### src/rtl/mmio_decoder.sv
// Memory-mapped I/O decoder: word-addressed data memory, debounced push buttons,
// synchronised switches and a multiplexed seven-segment hex display.
module mmio_decoder #(
   parameter int DMEM_WORDS      = 32,
   parameter int NUM_DIGITS      = 8,
   parameter int SW_WIDTH        = 16,
   parameter int NUM_BTN         = 2,
   parameter int DEBOUNCE_CYCLES = 1000000,
   parameter int SCAN_DIV        = 100000
) (
   input  logic                  clk,
   input  logic                  reset,
   input  logic                  write,
   input  logic [7:0]            addr,
   input  logic [31:0]           writeData,
   output logic [31:0]           readData,
   input  logic [NUM_BTN-1:0]    btn,
   input  logic [SW_WIDTH-1:0]   switch,
   output logic [NUM_DIGITS-1:0] an,
   output logic [6:0]            a2g,
   output logic                  dp
);

   localparam int DMEM_AW = (DMEM_WORDS > 1) ? $clog2(DMEM_WORDS) : 1;
   localparam int CNT_W   = (DEBOUNCE_CYCLES > 1) ? $clog2(DEBOUNCE_CYCLES) : 1;
   localparam int PRE_W   = (SCAN_DIV > 1) ? $clog2(SCAN_DIV) : 1;
   localparam int IDX_W   = (NUM_DIGITS > 1) ? $clog2(NUM_DIGITS) : 1;

   localparam logic [5:0] WA_BTN  = 6'h20;
   localparam logic [5:0] WA_SW   = 6'h21;
   localparam logic [5:0] WA_DATA = 6'h22;
   localparam logic [5:0] WA_CTRL = 6'h23;

   localparam logic [CNT_W-1:0]  CNT_LAST = CNT_W'(DEBOUNCE_CYCLES - 1);
   localparam logic [PRE_W-1:0]  PRE_LAST = PRE_W'(SCAN_DIV - 1);
   localparam logic [IDX_W-1:0]  IDX_LAST = IDX_W'(NUM_DIGITS - 1);

   // ---------------------------------------------------------------- decode
   logic               is_dmem;
   logic [4:0]         dmem_idx;
   logic [DMEM_AW-1:0] dmem_word;
   logic               dmem_hit;
   logic               sel_btn;
   logic               sel_data;
   logic               sel_ctrl;
   logic               unused_addr_bits;

   assign is_dmem          = ~addr[7];
   assign dmem_idx         = addr[6:2];
   assign dmem_word        = dmem_idx[DMEM_AW-1:0];
   assign dmem_hit         = is_dmem && ({1'b0, dmem_idx} < 6'(DMEM_WORDS));
   assign sel_btn          = (addr[7:2] == WA_BTN);
   assign sel_data         = (addr[7:2] == WA_DATA);
   assign sel_ctrl         = (addr[7:2] == WA_CTRL);
   assign unused_addr_bits = ^addr[1:0];

   // ---------------------------------------------------------------- data memory
   // Not reset: contents must survive a reset pulse. Reads are combinational.
   logic [31:0] dmem [DMEM_WORDS];

   always_ff @(posedge clk) begin
      if (write && dmem_hit) begin
         dmem[dmem_word] <= writeData;
      end
   end

   // ---------------------------------------------------------------- buttons
   logic [NUM_BTN-1:0] btn_level;
   logic [NUM_BTN-1:0] btn_flag;
   logic               btn_clr;

   assign btn_clr = write && sel_btn;

   generate
      for (genvar gi = 0; gi < NUM_BTN; gi++) begin : g_btn
         logic             meta_reg;
         logic             sync_reg;
         logic             level_reg;
         logic             flag_reg;
         logic [CNT_W-1:0] cnt_reg;
         logic             accept;
         logic             rise;

         assign accept = (sync_reg != level_reg) && (cnt_reg == CNT_LAST);
         assign rise   = accept && sync_reg;

         always_ff @(posedge clk or negedge reset) begin
            if (!reset) begin
               meta_reg  <= 1'b0;
               sync_reg  <= 1'b0;
               level_reg <= 1'b0;
               flag_reg  <= 1'b0;
               cnt_reg   <= '0;
            end else begin
               meta_reg <= btn[gi];
               sync_reg <= meta_reg;
               if (sync_reg == level_reg) begin
                  cnt_reg <= '0;
               end else if (accept) begin
                  level_reg <= sync_reg;
                  cnt_reg   <= '0;
               end else begin
                  cnt_reg <= cnt_reg + 1'b1;
               end
               // A fresh press beats a simultaneous write-1-to-clear.
               if (rise) begin
                  flag_reg <= 1'b1;
               end else if (btn_clr && writeData[gi]) begin
                  flag_reg <= 1'b0;
               end
            end
         end

         assign btn_level[gi] = level_reg;
         assign btn_flag[gi]  = flag_reg;
      end
   endgenerate

   // ---------------------------------------------------------------- switches
   logic [SW_WIDTH-1:0] sw_meta_reg;
   logic [SW_WIDTH-1:0] sw_sync_reg;

   always_ff @(posedge clk or negedge reset) begin
      if (!reset) begin
         sw_meta_reg <= '0;
         sw_sync_reg <= '0;
      end else begin
         sw_meta_reg <= switch;
         sw_sync_reg <= sw_meta_reg;
      end
   end

   // ---------------------------------------------------------------- display registers
   logic [31:0]           disp_data_reg;
   logic [NUM_DIGITS-1:0] disp_en_reg;
   logic [NUM_DIGITS-1:0] disp_dpm_reg;

   always_ff @(posedge clk or negedge reset) begin
      if (!reset) begin
         disp_data_reg <= '0;
         disp_en_reg   <= '1;
         disp_dpm_reg  <= '0;
      end else begin
         if (write && sel_data) begin
            disp_data_reg <= writeData;
         end
         if (write && sel_ctrl) begin
            disp_en_reg  <= writeData[NUM_DIGITS-1:0];
            disp_dpm_reg <= writeData[8 +: NUM_DIGITS];
         end
      end
   end

   // ---------------------------------------------------------------- read mux
   always_comb begin
      readData = '0;
      if (is_dmem) begin
         if (dmem_hit) begin
            readData = dmem[dmem_word];
         end
      end else begin
         case (addr[7:2])
            WA_BTN: begin
               readData[NUM_BTN-1:0]  = btn_flag;
               readData[16 +: NUM_BTN] = btn_level;
            end
            WA_SW:   readData[SW_WIDTH-1:0] = sw_sync_reg;
            WA_DATA: readData = disp_data_reg;
            WA_CTRL: begin
               readData[NUM_DIGITS-1:0]  = disp_en_reg;
               readData[8 +: NUM_DIGITS] = disp_dpm_reg;
            end
            default: readData = '0;
         endcase
      end
   end

   // ---------------------------------------------------------------- scan and outputs
   function automatic logic [6:0] hex_to_seg(input logic [3:0] v);
      logic [6:0] s;
      case (v)
         4'h0: s = 7'h01;
         4'h1: s = 7'h4F;
         4'h2: s = 7'h12;
         4'h3: s = 7'h06;
         4'h4: s = 7'h4C;
         4'h5: s = 7'h24;
         4'h6: s = 7'h20;
         4'h7: s = 7'h0F;
         4'h8: s = 7'h00;
         4'h9: s = 7'h04;
         4'hA: s = 7'h08;
         4'hB: s = 7'h60;
         4'hC: s = 7'h31;
         4'hD: s = 7'h42;
         4'hE: s = 7'h30;
         default: s = 7'h38;
      endcase
      return s;
   endfunction

   logic [PRE_W-1:0]      presc_reg;
   logic [PRE_W-1:0]      presc_next;
   logic [IDX_W-1:0]      idx_reg;
   logic [IDX_W-1:0]      idx_next;
   logic [4:0]            nib_base;
   logic [3:0]            nibble;
   logic [NUM_DIGITS-1:0] an_reg;
   logic [NUM_DIGITS-1:0] an_next;
   logic [6:0]            a2g_reg;
   logic [6:0]            a2g_next;
   logic                  dp_reg;
   logic                  dp_next;

   always_comb begin
      presc_next = presc_reg + 1'b1;
      idx_next   = idx_reg;
      if (presc_reg == PRE_LAST) begin
         presc_next = '0;
         idx_next   = (idx_reg == IDX_LAST) ? '0 : idx_reg + 1'b1;
      end
   end

   // Output registers follow the current slot and register contents every cycle.
   always_comb begin
      nib_base = 5'({idx_reg, 2'b00});
      nibble   = disp_data_reg[nib_base +: 4];
      an_next  = '1;
      a2g_next = 7'h7F;
      dp_next  = 1'b1;
      if (disp_en_reg[idx_reg]) begin
         an_next[idx_reg] = 1'b0;
         a2g_next         = hex_to_seg(nibble);
         dp_next          = ~disp_dpm_reg[idx_reg];
      end
   end

   always_ff @(posedge clk or negedge reset) begin
      if (!reset) begin
         presc_reg <= '0;
         idx_reg   <= '0;
         an_reg    <= '1;
         a2g_reg   <= 7'h7F;
         dp_reg    <= 1'b1;
      end else begin
         presc_reg <= presc_next;
         idx_reg   <= idx_next;
         an_reg    <= an_next;
         a2g_reg   <= a2g_next;
         dp_reg    <= dp_next;
      end
   end

   assign an  = an_reg;
   assign a2g = a2g_reg;
   assign dp  = dp_reg;

endmodule

### config.mk
export PLATFORM = asap7
export DESIGN_NAME = mmio_decoder
export DESIGN_NICKNAME = d
export VERILOG_FILES = /design/src/rtl/mmio_decoder.sv
export SDC_FILE = /design/constraint.sdc
export NUM_CORES = 1
export LEC_CHECK = 0
export BUFFER_PORTS_ARGS = -buffer_cell BUFx2_ASAP7_75t_R
export CAP_MARGIN = 5
export CORE_MARGIN = 2
export CORE_UTILIZATION = 54
export CORNER = BC
export CTS_BUF_LIST = BUFx4_ASAP7_75t_R
export DETAILED_ROUTE_END_ITERATION = 12
export PLACE_DENSITY_LB_ADDON = 0.1
export SLEW_MARGIN = 15
export SYNTH_ARGS = -nofsm -noshare
export SYNTH_HDL_FRONTEND = slang
export SYNTH_SLANG_ARGS = --single-unit
### constraint.sdc
# times in ps, capacitances in fF
create_clock -name clk -period 320 [get_ports clk]
set_input_delay 16 -clock clk [delete_from_list [all_inputs] [get_ports clk]]
set_output_delay 16 -clock clk [all_outputs]
set_load 3 [all_outputs]
### asap7_excerpts/config.mk
# From asap7/config.mk (excerpt)
# The design's config.mk overrides what is set with ?=.
export DONT_USE_CELLS          = *x1p*_ASAP7* *xp*_ASAP7*
export DONT_USE_CELLS          += SDF* ICG*
export PLACE_DENSITY ?= 0.60
export MIN_ROUTING_LAYER       ?= M2
export MIN_CLK_ROUTING_LAYER   ?= M4
export MAX_ROUTING_LAYER       ?= M7
### asap7_excerpts/tech.lef
# From asap7/lef/asap7_tech_1x_201209.lef (excerpt)
LAYER M2
  TYPE ROUTING ;
  DIRECTION HORIZONTAL ;
  WIDTH 0.018 ;
  PITCH 0.045 0.036 ;
END M2
LAYER M3
  TYPE ROUTING ;
  DIRECTION VERTICAL ;
  PITCH 0.036 ;
  WIDTH 0.018 ;
END M3
LAYER M4
  TYPE ROUTING ;
  DIRECTION HORIZONTAL ;
  PITCH 0.048 ;
  WIDTH 0.024 ;
END M4
LAYER M5
  TYPE ROUTING ;
  DIRECTION VERTICAL ;
  PITCH 0.048 ;
  WIDTH 0.024 ;
END M5
LAYER M6
  TYPE ROUTING ;
  DIRECTION HORIZONTAL ;
  PITCH 0.064 ;
  WIDTH 0.032 ;
END M6
LAYER M7
  TYPE ROUTING ;
  DIRECTION VERTICAL ;
  PITCH 0.064 ;
  WIDTH 0.032 ;
  TYPE ROUTING ;
  DIRECTION VERTICAL ;
END M7
# From asap7/lef/asap7sc7p5t_28_R_1x_220121a.lef (excerpt)
SITE asap7sc7p5t
  CLASS CORE ;
  SIZE 0.054 BY 0.270 ;
END asap7sc7p5t
### asap7_excerpts/setRC.tcl
# From asap7/setRC.tcl (excerpt)
# kohm/um and fF/um, for estimates until the routed wires are extracted.
set_layer_rc -layer M2 -resistance 4.62311E-02 -capacitance 1.84542E-01
set_layer_rc -layer M3 -resistance 3.63251E-02 -capacitance 1.53955E-01
set_layer_rc -layer M4 -resistance 2.03083E-02 -capacitance 1.89434E-01
set_layer_rc -layer M5 -resistance 1.93005E-02 -capacitance 1.71593E-01
set_layer_rc -layer M6 -resistance 1.18619E-02 -capacitance 1.76146E-01
set_layer_rc -layer M7 -resistance 1.25311E-02 -capacitance 1.47030E-01
set_wire_rc -signal -resistance 3.23151E-02 -capacitance 1.73323E-01
set_wire_rc -clock -resistance 5.13971E-02 -capacitance 1.44549E-01
### asap7_excerpts/cells.lib
/* An excerpt, not the whole library; the values are those that the flow read. It holds, for a
   selection of cell families, the type with the most instances after synthesis of run 1. Some cells
   of the worst setup path after synthesis of run 1 are included. Delay tables are given for some
   arcs of that path. Units and nominal conditions, the same in each file, are given once.
   Everything else is left out. */
/* asap7/lib/NLDM/asap7sc7p5t_AO_RVT_FF_nldm_211120.lib.gz */
library (asap7sc7p5t_AO_RVT_FF_nldm_211120) {
  delay_model : table_lookup;
  capacitive_load_unit (1,ff);
  leakage_power_unit : "1pW";
  time_unit : "1ps";
  voltage_unit : "1V";
  nom_temperature : 0;
  nom_voltage : 0.77;
  operating_conditions (PVT_0P77V_0C) {
    process : 1;
    temperature : 0;
    voltage : 0.77;
  }
  cell (AO21x1_ASAP7_75t_R) {
    area : 0.08748;
    leakage_power () {
      value : 82.0151;
    }
    pin (Y) {
      direction : output;
      function : "(A1 * A2) + (B)";
    }
    pin (A1) {
      direction : input;
      capacitance : 0.620008;
    }
    pin (A2) {
      direction : input;
      capacitance : 0.634173;
    }
    pin (B) {
      direction : input;
      capacitance : 0.634463;
    }
  }
}
/* asap7/lib/NLDM/asap7sc7p5t_INVBUF_RVT_FF_nldm_220122.lib.gz */
library (asap7sc7p5t_INVBUF_RVT_FF_nldm_211120) {
  cell (BUFx2_ASAP7_75t_R) {
    area : 0.0729;
    leakage_power () {
      value : 86.9786;
    }
    pin (Y) {
      direction : output;
      function : "A";
    }
    pin (A) {
      direction : input;
      capacitance : 0.577042;
    }
  }
}
/* asap7/lib/NLDM/asap7sc7p5t_SIMPLE_RVT_FF_nldm_211120.lib.gz */
library (asap7sc7p5t_SIMPLE_RVT_FF_nldm_250407) {
  lu_table_template (delay_template_7x7) {
    variable_1 : input_net_transition;
    variable_2 : total_output_net_capacitance;
  }
  cell (NOR2x1_ASAP7_75t_R) {
    area : 0.08748;
    cell_leakage_power : 45.8729;
    leakage_power () {
      value : 45.8729;
    }
    pin (Y) {
      direction : output;
      function : "(!A * !B)";
    }
    pin (A) {
      direction : input;
      capacitance : 1.08944;
    }
    pin (B) {
      direction : input;
      capacitance : 1.10419;
    }
  }
  cell (OR5x1_ASAP7_75t_R) {
    area : 0.11664;
    pin (Y) {
      direction : output;
      function : "(A) + (B) + (C) + (D) + (E)";
      timing () {
        related_pin : "E";
        timing_sense : positive_unate;
        timing_type : combinational;
        cell_fall (delay_template_7x7) {
          index_1 ("5, 10, 20, 40, 80, 160, 320");
          index_2 ("0.72, 1.44, 2.88, 5.76, 11.52, 23.04, 46.08");
          values ( \
            "31.5083, 34.6834, 39.835, 48.3359, 63.0679, 90.3514, 143.77", \
            "32.3439, 35.5111, 40.6736, 49.1681, 63.9006, 91.1815, 144.6", \
            "33.7983, 36.968, 42.1233, 50.6051, 65.3382, 92.6386, 146.06", \
            "36.176, 39.3605, 44.5211, 53.0345, 67.7755, 95.0875, 148.482", \
            "39.1863, 42.4702, 47.7857, 56.4203, 71.3412, 98.781, 152.188", \
            "43.464, 46.8916, 52.3713, 61.2829, 76.4368, 104.05, 157.606", \
            "50.9656, 54.6716, 60.5459, 69.905, 85.5438, 113.487, 167.243" \
          );
        }
      }
    }
    pin (A) {
      direction : input;
      capacitance : 0.56734;
    }
    pin (B) {
      direction : input;
      capacitance : 0.522478;
    }
    pin (C) {
      direction : input;
      capacitance : 0.520474;
    }
    pin (D) {
      direction : input;
      capacitance : 0.52088;
    }
    pin (E) {
      direction : input;
      capacitance : 0.561649;
    }
  }
  cell (XOR2x2_ASAP7_75t_R) {
    area : 0.16038;
    pin (Y) {
      direction : output;
      function : "(A * !B) + (!A * B)";
      timing () {
        related_pin : "B";
        timing_sense : non_unate;
        timing_type : combinational;
        cell_rise (delay_template_7x7) {
          index_1 ("5, 10, 20, 40, 80, 160, 320");
          index_2 ("1.44, 2.88, 5.76, 11.52, 23.04, 46.08, 92.16");
          values ( \
            "23.7563, 26.3745, 30.8549, 38.8895, 54.2573, 84.6917, 145.422", \
            "25.3921, 28.0178, 32.4869, 40.5247, 55.8974, 86.3347, 147.082", \
            "28.3523, 30.9757, 35.4471, 43.4804, 58.8523, 89.293, 150.045", \
            "32.7811, 35.3928, 39.8584, 47.8967, 63.2699, 93.7107, 154.458", \
            "39.2371, 41.8523, 46.3264, 54.3679, 69.7531, 100.177, 160.907", \
            "48.7828, 51.403, 55.8866, 63.9474, 79.327, 109.777, 170.522", \
            "63.5591, 66.2051, 70.6985, 78.7952, 94.2042, 124.651, 185.44" \
          );
        }
      }
    }
    pin (A) {
      direction : input;
      capacitance : 0.995826;
    }
    pin (B) {
      direction : input;
      capacitance : 1.08174;
    }
  }
}
/* asap7/lib/NLDM/asap7sc7p5t_SEQ_RVT_FF_nldm_220123.lib */
library (asap7sc7p5t_SEQ_RVT_FF_nldm_220123) {
  lu_table_template (delay_template_7x7) {
    variable_1 : input_net_transition;
    variable_2 : total_output_net_capacitance;
  }
  cell (DFFASRHQNx1_ASAP7_75t_R) {
    area : 0.37908;
    pin (QN) {
      direction : output;
      function : "IQN";
      timing () {
        related_pin : "CLK";
        timing_sense : non_unate;
        timing_type : rising_edge;
        cell_fall (delay_template_7x7) {
          index_1 ("5, 10, 20, 40, 80, 160, 320");
          index_2 ("0.72, 1.44, 2.88, 5.76, 11.52, 23.04, 46.08");
          values ( \
            "36.5224, 40.4407, 46.7566, 56.3899, 71.9257, 99.6584, 153.253", \
            "38.0546, 41.9779, 48.2945, 57.9249, 73.4601, 101.169, 154.744", \
            "40.8568, 44.7739, 51.0991, 60.73, 76.2625, 103.966, 157.508", \
            "45.0069, 48.9207, 55.2367, 64.8754, 80.4174, 108.155, 161.747", \
            "50.5199, 54.4289, 60.7485, 70.3828, 85.9414, 113.695, 167.257", \
            "57.7569, 61.6462, 67.9493, 77.5765, 93.1119, 120.851, 174.49", \
            "66.8251, 70.6945, 76.9778, 86.5942, 102.135, 129.85, 183.41" \
          );
        }
      }
    }
    pin (CLK) {
      direction : input;
      capacitance : 0.503152;
    }
    pin (D) {
      direction : input;
      capacitance : 0.623429;
    }
    pin (RESETN) {
      direction : input;
      capacitance : 0.802909;
    }
    pin (SETN) {
      direction : input;
      capacitance : 1.16446;
    }
    ff (IQN,IQNN) {
      clear : "!SETN";
      clocked_on : "CLK";
      next_state : "!D";
      preset : "!RESETN";
    }
  }
  cell (DFFHQNx1_ASAP7_75t_R) {
    area : 0.2916;
    leakage_power () {
      value : 150.698;
    }
    pin (QN) {
      direction : output;
      function : "IQN";
    }
    pin (CLK) {
      direction : input;
      capacitance : 0.52201;
    }
    pin (D) {
      direction : input;
      capacitance : 0.62135;
    }
    ff (IQN,IQNN) {
      clocked_on : "CLK";
      next_state : "!D";
    }
  }
}
* After elaboration in Yosys (flattened, before gate mapping)
Memories as Yosys holds them, arrays and structs flattened.
Index checks and enable logic that the tools add are counted.
** Storage, ports and cells
- Output and inout port bits :: 48
- Memories :: 2
- Register bits :: 164
- Input bits :: 61
- ROM bits :: 112
- Latch bits :: 0
- Word-level logic and storage cells :: 87
- RAM bits :: 1024
** Cells by class
- Add/sub/neg operators :: 4
- Div/mod/pow operators :: 0
- Equality and inequality tests :: 12
- Shift-type cells :: 1
- Muxes and demuxes :: 26
- Multipliers :: 0
- Bitwise gates (word level) :: 5
- $lt $le $gt $ge :: 2
- Reductions and logical operators :: 15
** Memory list
- dmem :: depth 32, width 32, read ports 1, clocked after memory_dff 0, wr ports 1, RTL line 59 : logic [31:0] dmem [DMEM_WORDS];
- (no name shown) :: depth 16, width 7, read ports 1, clocked after memory_dff 0, wr ports 0, RTL line 181 : case (v)
** Operator list (count)
- $mux W20 :: 4
- $pmux W14 S3 :: 1
- $add A20 B1 Y20 const B :: 2
- $eq A20 B20 Y1 const B :: 2
- $mux W32 :: 1
- $shiftx A32 B6 Y4 :: 1
- $eq A6 B6 Y1 const B :: 4
- $add A17 B1 Y17 const B :: 1
- $eq A17 B17 Y1 const B :: 1
- $mux W17 :: 1
- $mux W14 :: 1
- $logic_and A1 B1 Y1 :: 11
- $mux W1 :: 10
- $mux W8 :: 1
- $not A8 Y8 :: 1
- $pmux W2 S4 :: 1
- $mux W7 :: 1
- $bmux W1 S3 :: 2
- $lt A3 B4 Y1 const B :: 1
- $not A1 Y1 :: 4
- $pmux W2 S2 :: 1
- $reduce_and A2 Y1 :: 2
- $reduce_bool A2 Y1 :: 2
- $add A3 B1 Y3 const B :: 1
- 6 further kinds :: 8

* Depth between registers and ports, before layout
Gate-level depths: netlist of run 1.
- Word-level depth :: 6
- Mapped depth :: 10

* Worst setup path before layout of run 1
OpenSTA, ideal clock, no wires.
- Kind :: flip-flop to flip-flop
- Start point :: register g_btn[0].cnt_reg[0]
- End point :: register g_btn[0].cnt_reg[19]
- Stages on the path, launching flop included :: 8
- Clock period less this slack :: 288.6 ps
- Path slack :: 31.4 ps
- Data arrival time :: 274.0 ps
- Cell sequence :: DFFASRHQNx1 -> OR5x1 -> OR5x1 -> OR4x2 -> OR4x2 -> OR2x2 -> XOR2x2 -> AND2x2
** On the way
- Cells in the longest elaborated chain, start to end :: 4
- Elaborated cells between the ends (all ways) :: 5
** Ends and longest elaborated chain
- start, declared :: RTL line 80 : logic [CNT_W-1:0] cnt_reg;
- start signal, assigned :: RTL line 103 : cnt_reg <= cnt_reg + 1'b1;
- branches (longest 2 deep; another with $add A20 B1 Y20)
- $mux W20 (*) :: RTL line 99 : end else if (accept) begin
- $mux W20 (*) :: RTL line 97 : if (sync_reg == level_reg) begin
Mark *: on every way between the ends.
A chain may end at the register's enable or synchronous reset.

* Final worst setup path of run 1
- Start point :: input port addr[2]
- End point :: output port readData[31]
** On the way
- Cells in the longest elaborated chain, start to end :: 3
- Elaborated cells between the ends (all ways) :: 4
** Ends and longest elaborated chain
- start, declared :: RTL line 14 : input logic [7:0] addr,
- branches (longest 2 deep; another with $mem_v2 Z32 W32)
- $mux W32 (*) :: RTL line 157 : if (is_dmem) begin
- end, declared :: RTL line 16 : output logic [31:0] readData,
Marked as above.

* Cells and area after synthesis of run 1, for the excerpt's cell types
** Cells by type
- AO21x1 :: count 1331, total area 116.436 µm²
- NOR2x1 :: count 1078, total area 94.303 µm²
- DFFHQNx1 :: count 1024, total area 298.598 µm²
- BUFx2 :: count 549, total area 40.022 µm²
- DFFASRHQNx1 :: count 164, total area 62.169 µm²
- XOR2x2 :: count 16, total area 2.566 µm²
- OR5x1 :: count 8, total area 0.933 µm²
- other types (30) :: count 1701, total area 166.956 µm²
- total :: count 5871, total area 781.984 µm²

* Slew, load and delay along the worst setup path after synthesis of run 1
OpenSTA, ideal clock, no wires.
** Launch
- Kind :: flip-flop to flip-flop
- Launch clock arrival :: 0.0 ps
** Arc by arc
- DFFASRHQNx1 :: timing arc CLK -> QN, transitions rise -> fall, input slew 0.0 ps, output load 3.91 fF, arc delay 48.7 ps, arrival at the output 48.7 ps
- OR5x1 :: timing arc E -> Y, transitions fall -> fall, input slew 31.7 ps, output load 3.46 fF, arc delay 45.2 ps, arrival at the output 93.9 ps
- OR5x1 :: timing arc E -> Y, transitions fall -> fall, input slew 25.4 ps, output load 3.87 fF, arc delay 45.7 ps, arrival at the output 139.6 ps
- OR4x2 :: timing arc D -> Y, transitions fall -> fall, input slew 27.4 ps, output load 3.51 fF, arc delay 39.3 ps, arrival at the output 178.9 ps
- OR4x2 :: timing arc C -> Y, transitions fall -> fall, input slew 17.7 ps, output load 3.47 fF, arc delay 37.7 ps, arrival at the output 216.6 ps
- OR2x2 :: timing arc B -> Y, transitions fall -> fall, input slew 17.6 ps, output load 1.68 fF, arc delay 20.4 ps, arrival at the output 237.0 ps
- XOR2x2 :: timing arc B -> Y, transitions fall -> rise, input slew 8.7 ps, output load 0.58 fF, arc delay 23.4 ps, arrival at the output 260.4 ps
- AND2x2 :: timing arc B -> Y, transitions rise -> rise, input slew 6.5 ps, output load 0.62 fF, arc delay 13.6 ps, arrival at the output 274.0 ps
** At the end point
- Data arrival time :: 274.0 ps
- Data required time :: 305.4 ps
- Path slack :: 31.4 ps

==> results of run 1 <==
-- cells in the final DEF (no fill, tap or decap), types with 45 or more instances in the layout --
cell type    Yosys  routed
AND2x2         207     207
AND3x1          95      76
AO21x1        1331    1331
AO221x1         48      45
BUFx2          549     407
BUFx3            0     133
BUFx4            0     308
BUFx6f           0      97
DFFASRHQNx1    164     164
DFFHQNx1      1024    1024
INVx1          260     260
NAND2x1        239     236
NOR2x1        1078    1078
OA211x2        233     233
OA21x2          82      82
OA22x2          62      62
OAI21x1        123     123
OR2x2          109     109
TIEHIx1          1     164
-- per-stage QoR --
step / hold WS (ps) / power, mW / setup TNS [ps] / cell area [um^2]
final: 9.474 / 15.77 / -104.5 / 849.0
after global routing: 0.4722 / 16.20 / -340.8 / 849.0
after CTS: 0.1306 / 15.75 / -85.30 / 848.3
after detailed placement: 17.19 / 11.38 / -10.16 / 788.9
after global placement: 17.08 / 11.36 / -6.254 / 788.9
after floorplan: -9.792 / 10.99 / 0 / 789.1
-- area by class of cell --
type                       instances  area [um^2]
multi-input combinational       3873        370.3
timing repair buffer             641        55.93
sequential                      1188        360.8
clock inverter                    32        1.968
clock buffer                     305        31.13
inverter                         260        11.46
tie                              164        7.173
tap                              351        10.24
fill                            7452        586.0
-- what timing repair did --
item,in CTS,in global routing
endpoints found under the setup margin,22,31
hold buffers,322,0
gates resized for setup,31,5
hold endpoints to repair,1256,0
pin swaps,13,14
setup buffers,24,5
-- worst paths after layout --
kind	slack (ps)	endpoint	start	cells past startpoint
max in group asynchronous	251	disp_en_reg[7]$_DFFE_PN1P_	reset	8
max reg2reg	25	g_btn[0].cnt_reg[19]$_DFF_PN0_	g_btn[0].cnt_reg[0]$_DFF_PN0_	7
min	9	dmem[28][26]$_DFFE_PP_	writeData[26]	5
min reg2reg	25	sw_sync_reg[8]$_DFF_PN0_	sw_meta_reg[8]$_DFF_PN0_	1
min in group asynchronous	13	sw_meta_reg[4]$_DFF_PN0_	reset	8
max	-14	readData[31]	addr[2]	10
-- report_power, final --
| group | leakage [nW] | internal (mW) | total (mW) | switching [mW] |
|---|---|---|---|---|
| registers | 164 | 7.11 | 7.92 | 0.808 |
| clock network | 24.4 | 2.27 | 4.34 | 2.06 |
| logic | 302 | 2.08 | 3.51 | 1.43 |
-- cell families after synthesis --
family | count (synthesis) | synth area share
buffers and inverters | 809 | 0.06572
DFF | 1188 | 0.4613
xor gates and xnor gates | 22 | 0.004512
and+or+nand+nor | 1826 | 0.2058
other | 1 | 0.00005593
AOI/OAI and AO/OA | 2025 | 0.2625
-- worst max-delay path, delay by kind of cell --
| family | cells | cell delay, ps |
|---|---|---|
| AO/OA/AOI/OAI | 3 | 82 |
| AND/OR/NAND/NOR | 3 | 55 |
| buffers and inverters | 4 | 122 |
-- layer usage --
metal / global-route usage / routed length (um)
M2: 0.3196 / 7569
M6: 0 / 0
M3: 0.2671 / 9586
M5: 0.02178 / 413
M7: 0 / 0
M4: 0.03825 / 2494
==> impl_metrics.env, run 1 <==
export IMPL_status="finished, violations left"
export IMPL_violations="negative setup slack"
export IMPL_yosysTopAreaCell="DFFHQNx1"
export IMPL_synthFlopType="DFFHQNx1"
export IMPL_period_minus_slack_ps=333.9
export IMPL_worst_ep_required_time_ps=304
export IMPL_finalMaxSlewViolations=0
export IMPL_syn_area_um2=782.0
export IMPL_drt_pass1_iterations=5
export IMPL_cts_max_path_buffers=3
export IMPL_final_util=0.5916
export IMPL_cts_tree="built"
export IMPL_clk_latency_ps=99
export IMPL_hp_class="in -> reg"
export IMPL_yosys_cell_types_count=37
export IMPL_cp_slowest_cell="BUFx4"
export IMPL_crit_arrival_ps=318
export IMPL_synth_area_leaders="DFFHQNx1 (38%), AO21x1 (15%), NOR2x1 (12%), DFFASRHQNx1 (8.0%), BUFx2 (5.1%)"
export IMPL_antenna_cells=0
export IMPL_cap_violations=0
export IMPL_place_hpwl_mm=12.24
export IMPL_place_ws_ps=-5.874
export IMPL_numPortBuffers=106
export IMPL_async_flop_share=0.1380
export IMPL_setup_viol=21
export IMPL_timing_fmax_mhz=2995
export IMPL_leakage_nw=490.5
export IMPL_fin_skew_ps=7.008
export IMPL_synth_area_per_cell_um2=0.1332
export IMPL_crit_path_max_fanout=35
export IMPL_syn2layout_area_growth_pct=8.567
export IMPL_drive_gt1_frac=0.2779
export IMPL_initialDrtViolationCount=1507
export IMPL_dp_cells=6126
export IMPL_cts_buffers=202
export IMPL_fp_dieH_um=42.05
export IMPL_wl_per_cell_um=2.945
export IMPL_tightestPinTransition_ps=161.9
export IMPL_finalWorstSetupSlack_ps=-13.89
export IMPL_rsz0062_at_grt="yes"
export IMPL_initial_core_util=0.5450
export IMPL_cp_slowest_stage_delay_ps=41
export IMPL_core_area_mm2=0.001435
export IMPL_crit_type="in -> out"
export IMPL_route_detailed_drc=0
export IMPL_dieWidth_um=42.05
export IMPL_vdd_drop_max_v=0.006454
export IMPL_yosysWarnings=1
export IMPL_instances_no_fill=6814
export IMPL_yosys_area_top_type_share=0.3818
export IMPL_wl_mm=20.06
export IMPL_largest_reg_flops=1024
export IMPL_powerDensity_mw_per_mm2=18570
export IMPL_crit_path_start_kind="input port"
export IMPL_path_cells="BUFx8, INVx4, NAND2x2, BUFx4, OA21x2, OA211x2, OR4x1, NAND2x1, AO32x1, BUFx2"
export IMPL_cts_root_buf="BUFx4"
export IMPL_nets=6391
export IMPL_grt_ovfl_total=0
export IMPL_yosysSeqAreaShare=0.4613
export IMPL_grt_pass1_wl_mm=29.14
export IMPL_endpoint_kind="output port"
export IMPL_synth_cells=5871
export IMPL_synth_most_common_cell="AO21x1"
export IMPL_ios=109
export IMPL_yosys_top_cells_count="AO21x1 (1331), NOR2x1 (1078), DFFHQNx1 (1024)"
export IMPL_vias=55330
export IMPL_rows=140
export IMPL_grt_pass1_vias=48450
export IMPL_dieArea_mm2=0.001769
export IMPL_synth_seq_cells=1188
export IMPL_ant_nets=0
export IMPL_via_per_inst=8.120
export IMPL_h_tree_depth=4
export IMPL_hold_viol=0
export IMPL_fin_crit_sh=1.043
export IMPL_max_slew_margin=0.4942
export IMPL_grt_use_total=0.1325
export IMPL_clkTransAtPathRegs_ps=13
export IMPL_gp_congestion=0.5833
export IMPL_grt_max_degree=81
export IMPL_cts_num_sinks=1188
Power figures use the tool's default switching activity.
==> run 2, diff against run 1 <==
--- a/config.mk
+++ b/config.mk
@@ -8,7 +8,7 @@
 export BUFFER_PORTS_ARGS = -buffer_cell BUFx2_ASAP7_75t_R
 export CAP_MARGIN = 5
 export CORE_MARGIN = 2
-export CORE_UTILIZATION = 54
+export CORE_UTILIZATION = 55
 export CORNER = BC
 export CTS_BUF_LIST = BUFx4_ASAP7_75t_R
 export DETAILED_ROUTE_END_ITERATION = 12
==> run 2 against run 1 <==
Effect of this change: the run still ends with negative setup slack unresolved; largest cell class unchanged; sequential power about the same; clock-buffer cell count decreased by 18; critical path type is now reg -> out; first-iteration DRC count decreased by 9.0%; sequential cell count unchanged.
==> impl_metrics.env, run 2 (synthesis gave the netlist of run 1 again) <==
export IMPL_grt_use_total=0.1330
export IMPL_powerDensity_mw_per_mm2=18330
export IMPL_cts_max_path_buffers=3
export IMPL_initial_core_util=0.5536
export IMPL_max_slew_margin=0.3729
export IMPL_cts_root_buf="BUFx4"
export IMPL_grt_pass1_wl_mm=28.98
export IMPL_ant_nets=0
export IMPL_place_hpwl_mm=12.56
export IMPL_setup_viol=4
export IMPL_status="finished, violations left"
export IMPL_cp_common_cell="OA211x2"
export IMPL_path_cells="AND2x2, AO21x1, OA22x2, OA211x2, OR3x1, OA211x2, OAI22x1, BUFx3"
export IMPL_fin_skew_ps=7.265
export IMPL_cp_slowest_stage_delay_ps=38
export IMPL_syn2layout_area_growth_pct=8.748
export IMPL_final_util=0.6020
export IMPL_fin_crit_sh=1.015
export IMPL_r2r_start="g_btn[0].cnt_reg[2]$_DFF_PN0_"
export IMPL_endpoint_kind="output port"
export IMPL_cap_violations=0
export IMPL_fp_dieH_um=41.71
export IMPL_worst_ep_required_time_ps=304
export IMPL_timing_fmax_mhz=3078
export IMPL_p_sw_mw=4.252
export IMPL_instances_no_fill=6822
export IMPL_internal_power_mw=11.34
export IMPL_r2r_slack_ps=28
export IMPL_clk_latency_ps=98
export IMPL_gp_congestion=0.5942
export IMPL_vdd_drop_max_v=0.007123
export IMPL_wl_mm=20.06
export IMPL_vias=55630
export IMPL_rows=139
export IMPL_rsz0062_at_grt="yes"
export IMPL_dieArea_mm2=0.001739
export IMPL_cts_num_sinks=1188
export IMPL_initialDrtViolationCount=1372
export IMPL_num_fill_cells=7306
export IMPL_clkTransAtPathRegs_ps=14
export IMPL_pwr_share_comb=0.227
export IMPL_via_per_inst=8.154
export IMPL_crit_type="reg -> out"
export IMPL_worstRegToRegCells=7
export IMPL_drt_pass1_iterations=4
export IMPL_grt_ovfl_total=0
export IMPL_hp_class="in -> async"
export IMPL_ios=109
export IMPL_crit_arrival_ps=309
export IMPL_swShare=0.2727
export IMPL_final_common_cell="AO21x1"
export IMPL_grt_max_degree=86
export IMPL_route_detailed_drc=0
export IMPL_cp_slowest_cell="DFFHQNx1"
export IMPL_antenna_cells=0
export IMPL_finalWorstSetupSlack_ps=-4.926
export IMPL_numPortBuffers=106
export IMPL_cts_buffers=199
export IMPL_tightestPinTransition_ps=200.7
export IMPL_wl_per_cell_um=2.941
export IMPL_dieWidth_um=41.71
export IMPL_largest_reg_flops=1024
export IMPL_grt_pass1_vias=47880
export IMPL_crit_path_max_fanout=2
export IMPL_clkPwrFrac=0.265
export IMPL_nets=6426
export IMPL_regToRegEndpoint="g_btn[0].cnt_reg[19]$_DFF_PN0_"
export IMPL_period_minus_slack_ps=324.9
export IMPL_leakage_nw=492.6
export IMPL_hold_viol=0
export IMPL_layout_common_cells="AO21x1 (1330), NOR2x1 (1078), DFFHQNx1 (1024), BUFx2 (397), BUFx4 (289)"
export IMPL_seqPwrFrac=0.508
export IMPL_core_area_mm2=0.001413
export IMPL_h_tree_depth=4
export IMPL_crit_path_start_kind="register"
export IMPL_violations="negative setup slack"
export IMPL_cts_tree="built"
export IMPL_finalMaxSlewViolations=0
export IMPL_dp_cells=6165
export IMPL_drive_gt1_frac=0.2793
export IMPL_finalPower_mw=15.59
==> run 2: cell type report <==
class,count,area [um^2],share of cell area
well taps,348,10.15,0.01193
repair buffers,679,59.85,0.07038
inverters,260,11.45,0.01346
multi-input cells,3873,370.3,0.4355
clock inverters,23,1.385,0.001629
clock buffers,287,29.29,0.03444
flip-flops and latches,1188,360.8,0.4242
tie cells,164,7.173,0.008435
==> run 2: critical path: cells and delay by family, from the launching register on <==
family | cells | cell delay, ps
and+or+nand+nor | 2 | 37
AOI/OAI and AO/OA | 5 | 112
DFF | 1 | 38
buffers and inverters | 1 | 22
==> run 2: per-stage QoR <==
step	worst slack (ps)	hold slack [ps]	setup TNS [ps]	area, um^2
2_1_floorplan	31.38	-9.792	0	789.1
3_3_place_gp	22.45	17.19	0	792.8
3_5_place_dp	19.26	17.15	0	792.8
4_1_cts	-13.03	0.1746	-66.37	848.9
5_1_grt	-19.56	1.307	-160.6	850.4
6_report	-4.926	9.583	-10.62	850.4
==> run 2: routing by layer <==
| layer | routed length, um | vias up | track usage |
|---|---|---|---|
| M7 | 0 | - | 0 |
| M3 | 9619 | 3659 | 0.2682 |
| M5 | 405 | 4 | 0.02141 |
| M2 | 7676 | 30890 | 0.3251 |
| M6 | 1 | 0 | 0 |
| M1 | - | 20690 | - |
| M4 | 2362 | 386 | 0.03380 |
==> run 2: power by group through the flow <==
stage,logic (mW),registers [mW],clock network [mW]
after floorplan,2.99,8.01,0
after detailed placement,3.32,8.08,0
final,3.53,7.92,4.14
after global placement,3.30,8.07,0
after global routing,3.68,7.98,4.35
after CTS,3.48,7.92,4.15
==> run 2: worst max path at each step <==
stage | from | endpoint | slack, ps
2_1_floorplan | g_btn[0].cnt_reg[0]$_DFF_PN0_ | g_btn[0].cnt_reg[19]$_DFF_PN0_ | 31
4_1_cts | dmem[10][27]$_DFFE_PP_ | readData[27] | -13
6_report | dmem[14][23]$_DFFE_PP_ | readData[23] | -5
5_1_grt | dmem[10][27]$_DFFE_PP_ | readData[27] | -20
3_3_place_gp | addr[3] | dmem[4][29]$_DFFE_PP_ | 22
3_5_place_dp | addr[3] | dmem[4][24]$_DFFE_PP_ | 19
==> run 2: repair_timing <==
item | CTS | global route
hold buffers | 315 | 0
setup buffers | 22 | 10
setup endpoints to repair | 19 | 22
resized for setup | 23 | 17
pin swaps | 14 | 18
endpoints found under the hold margin | 1256 | 0
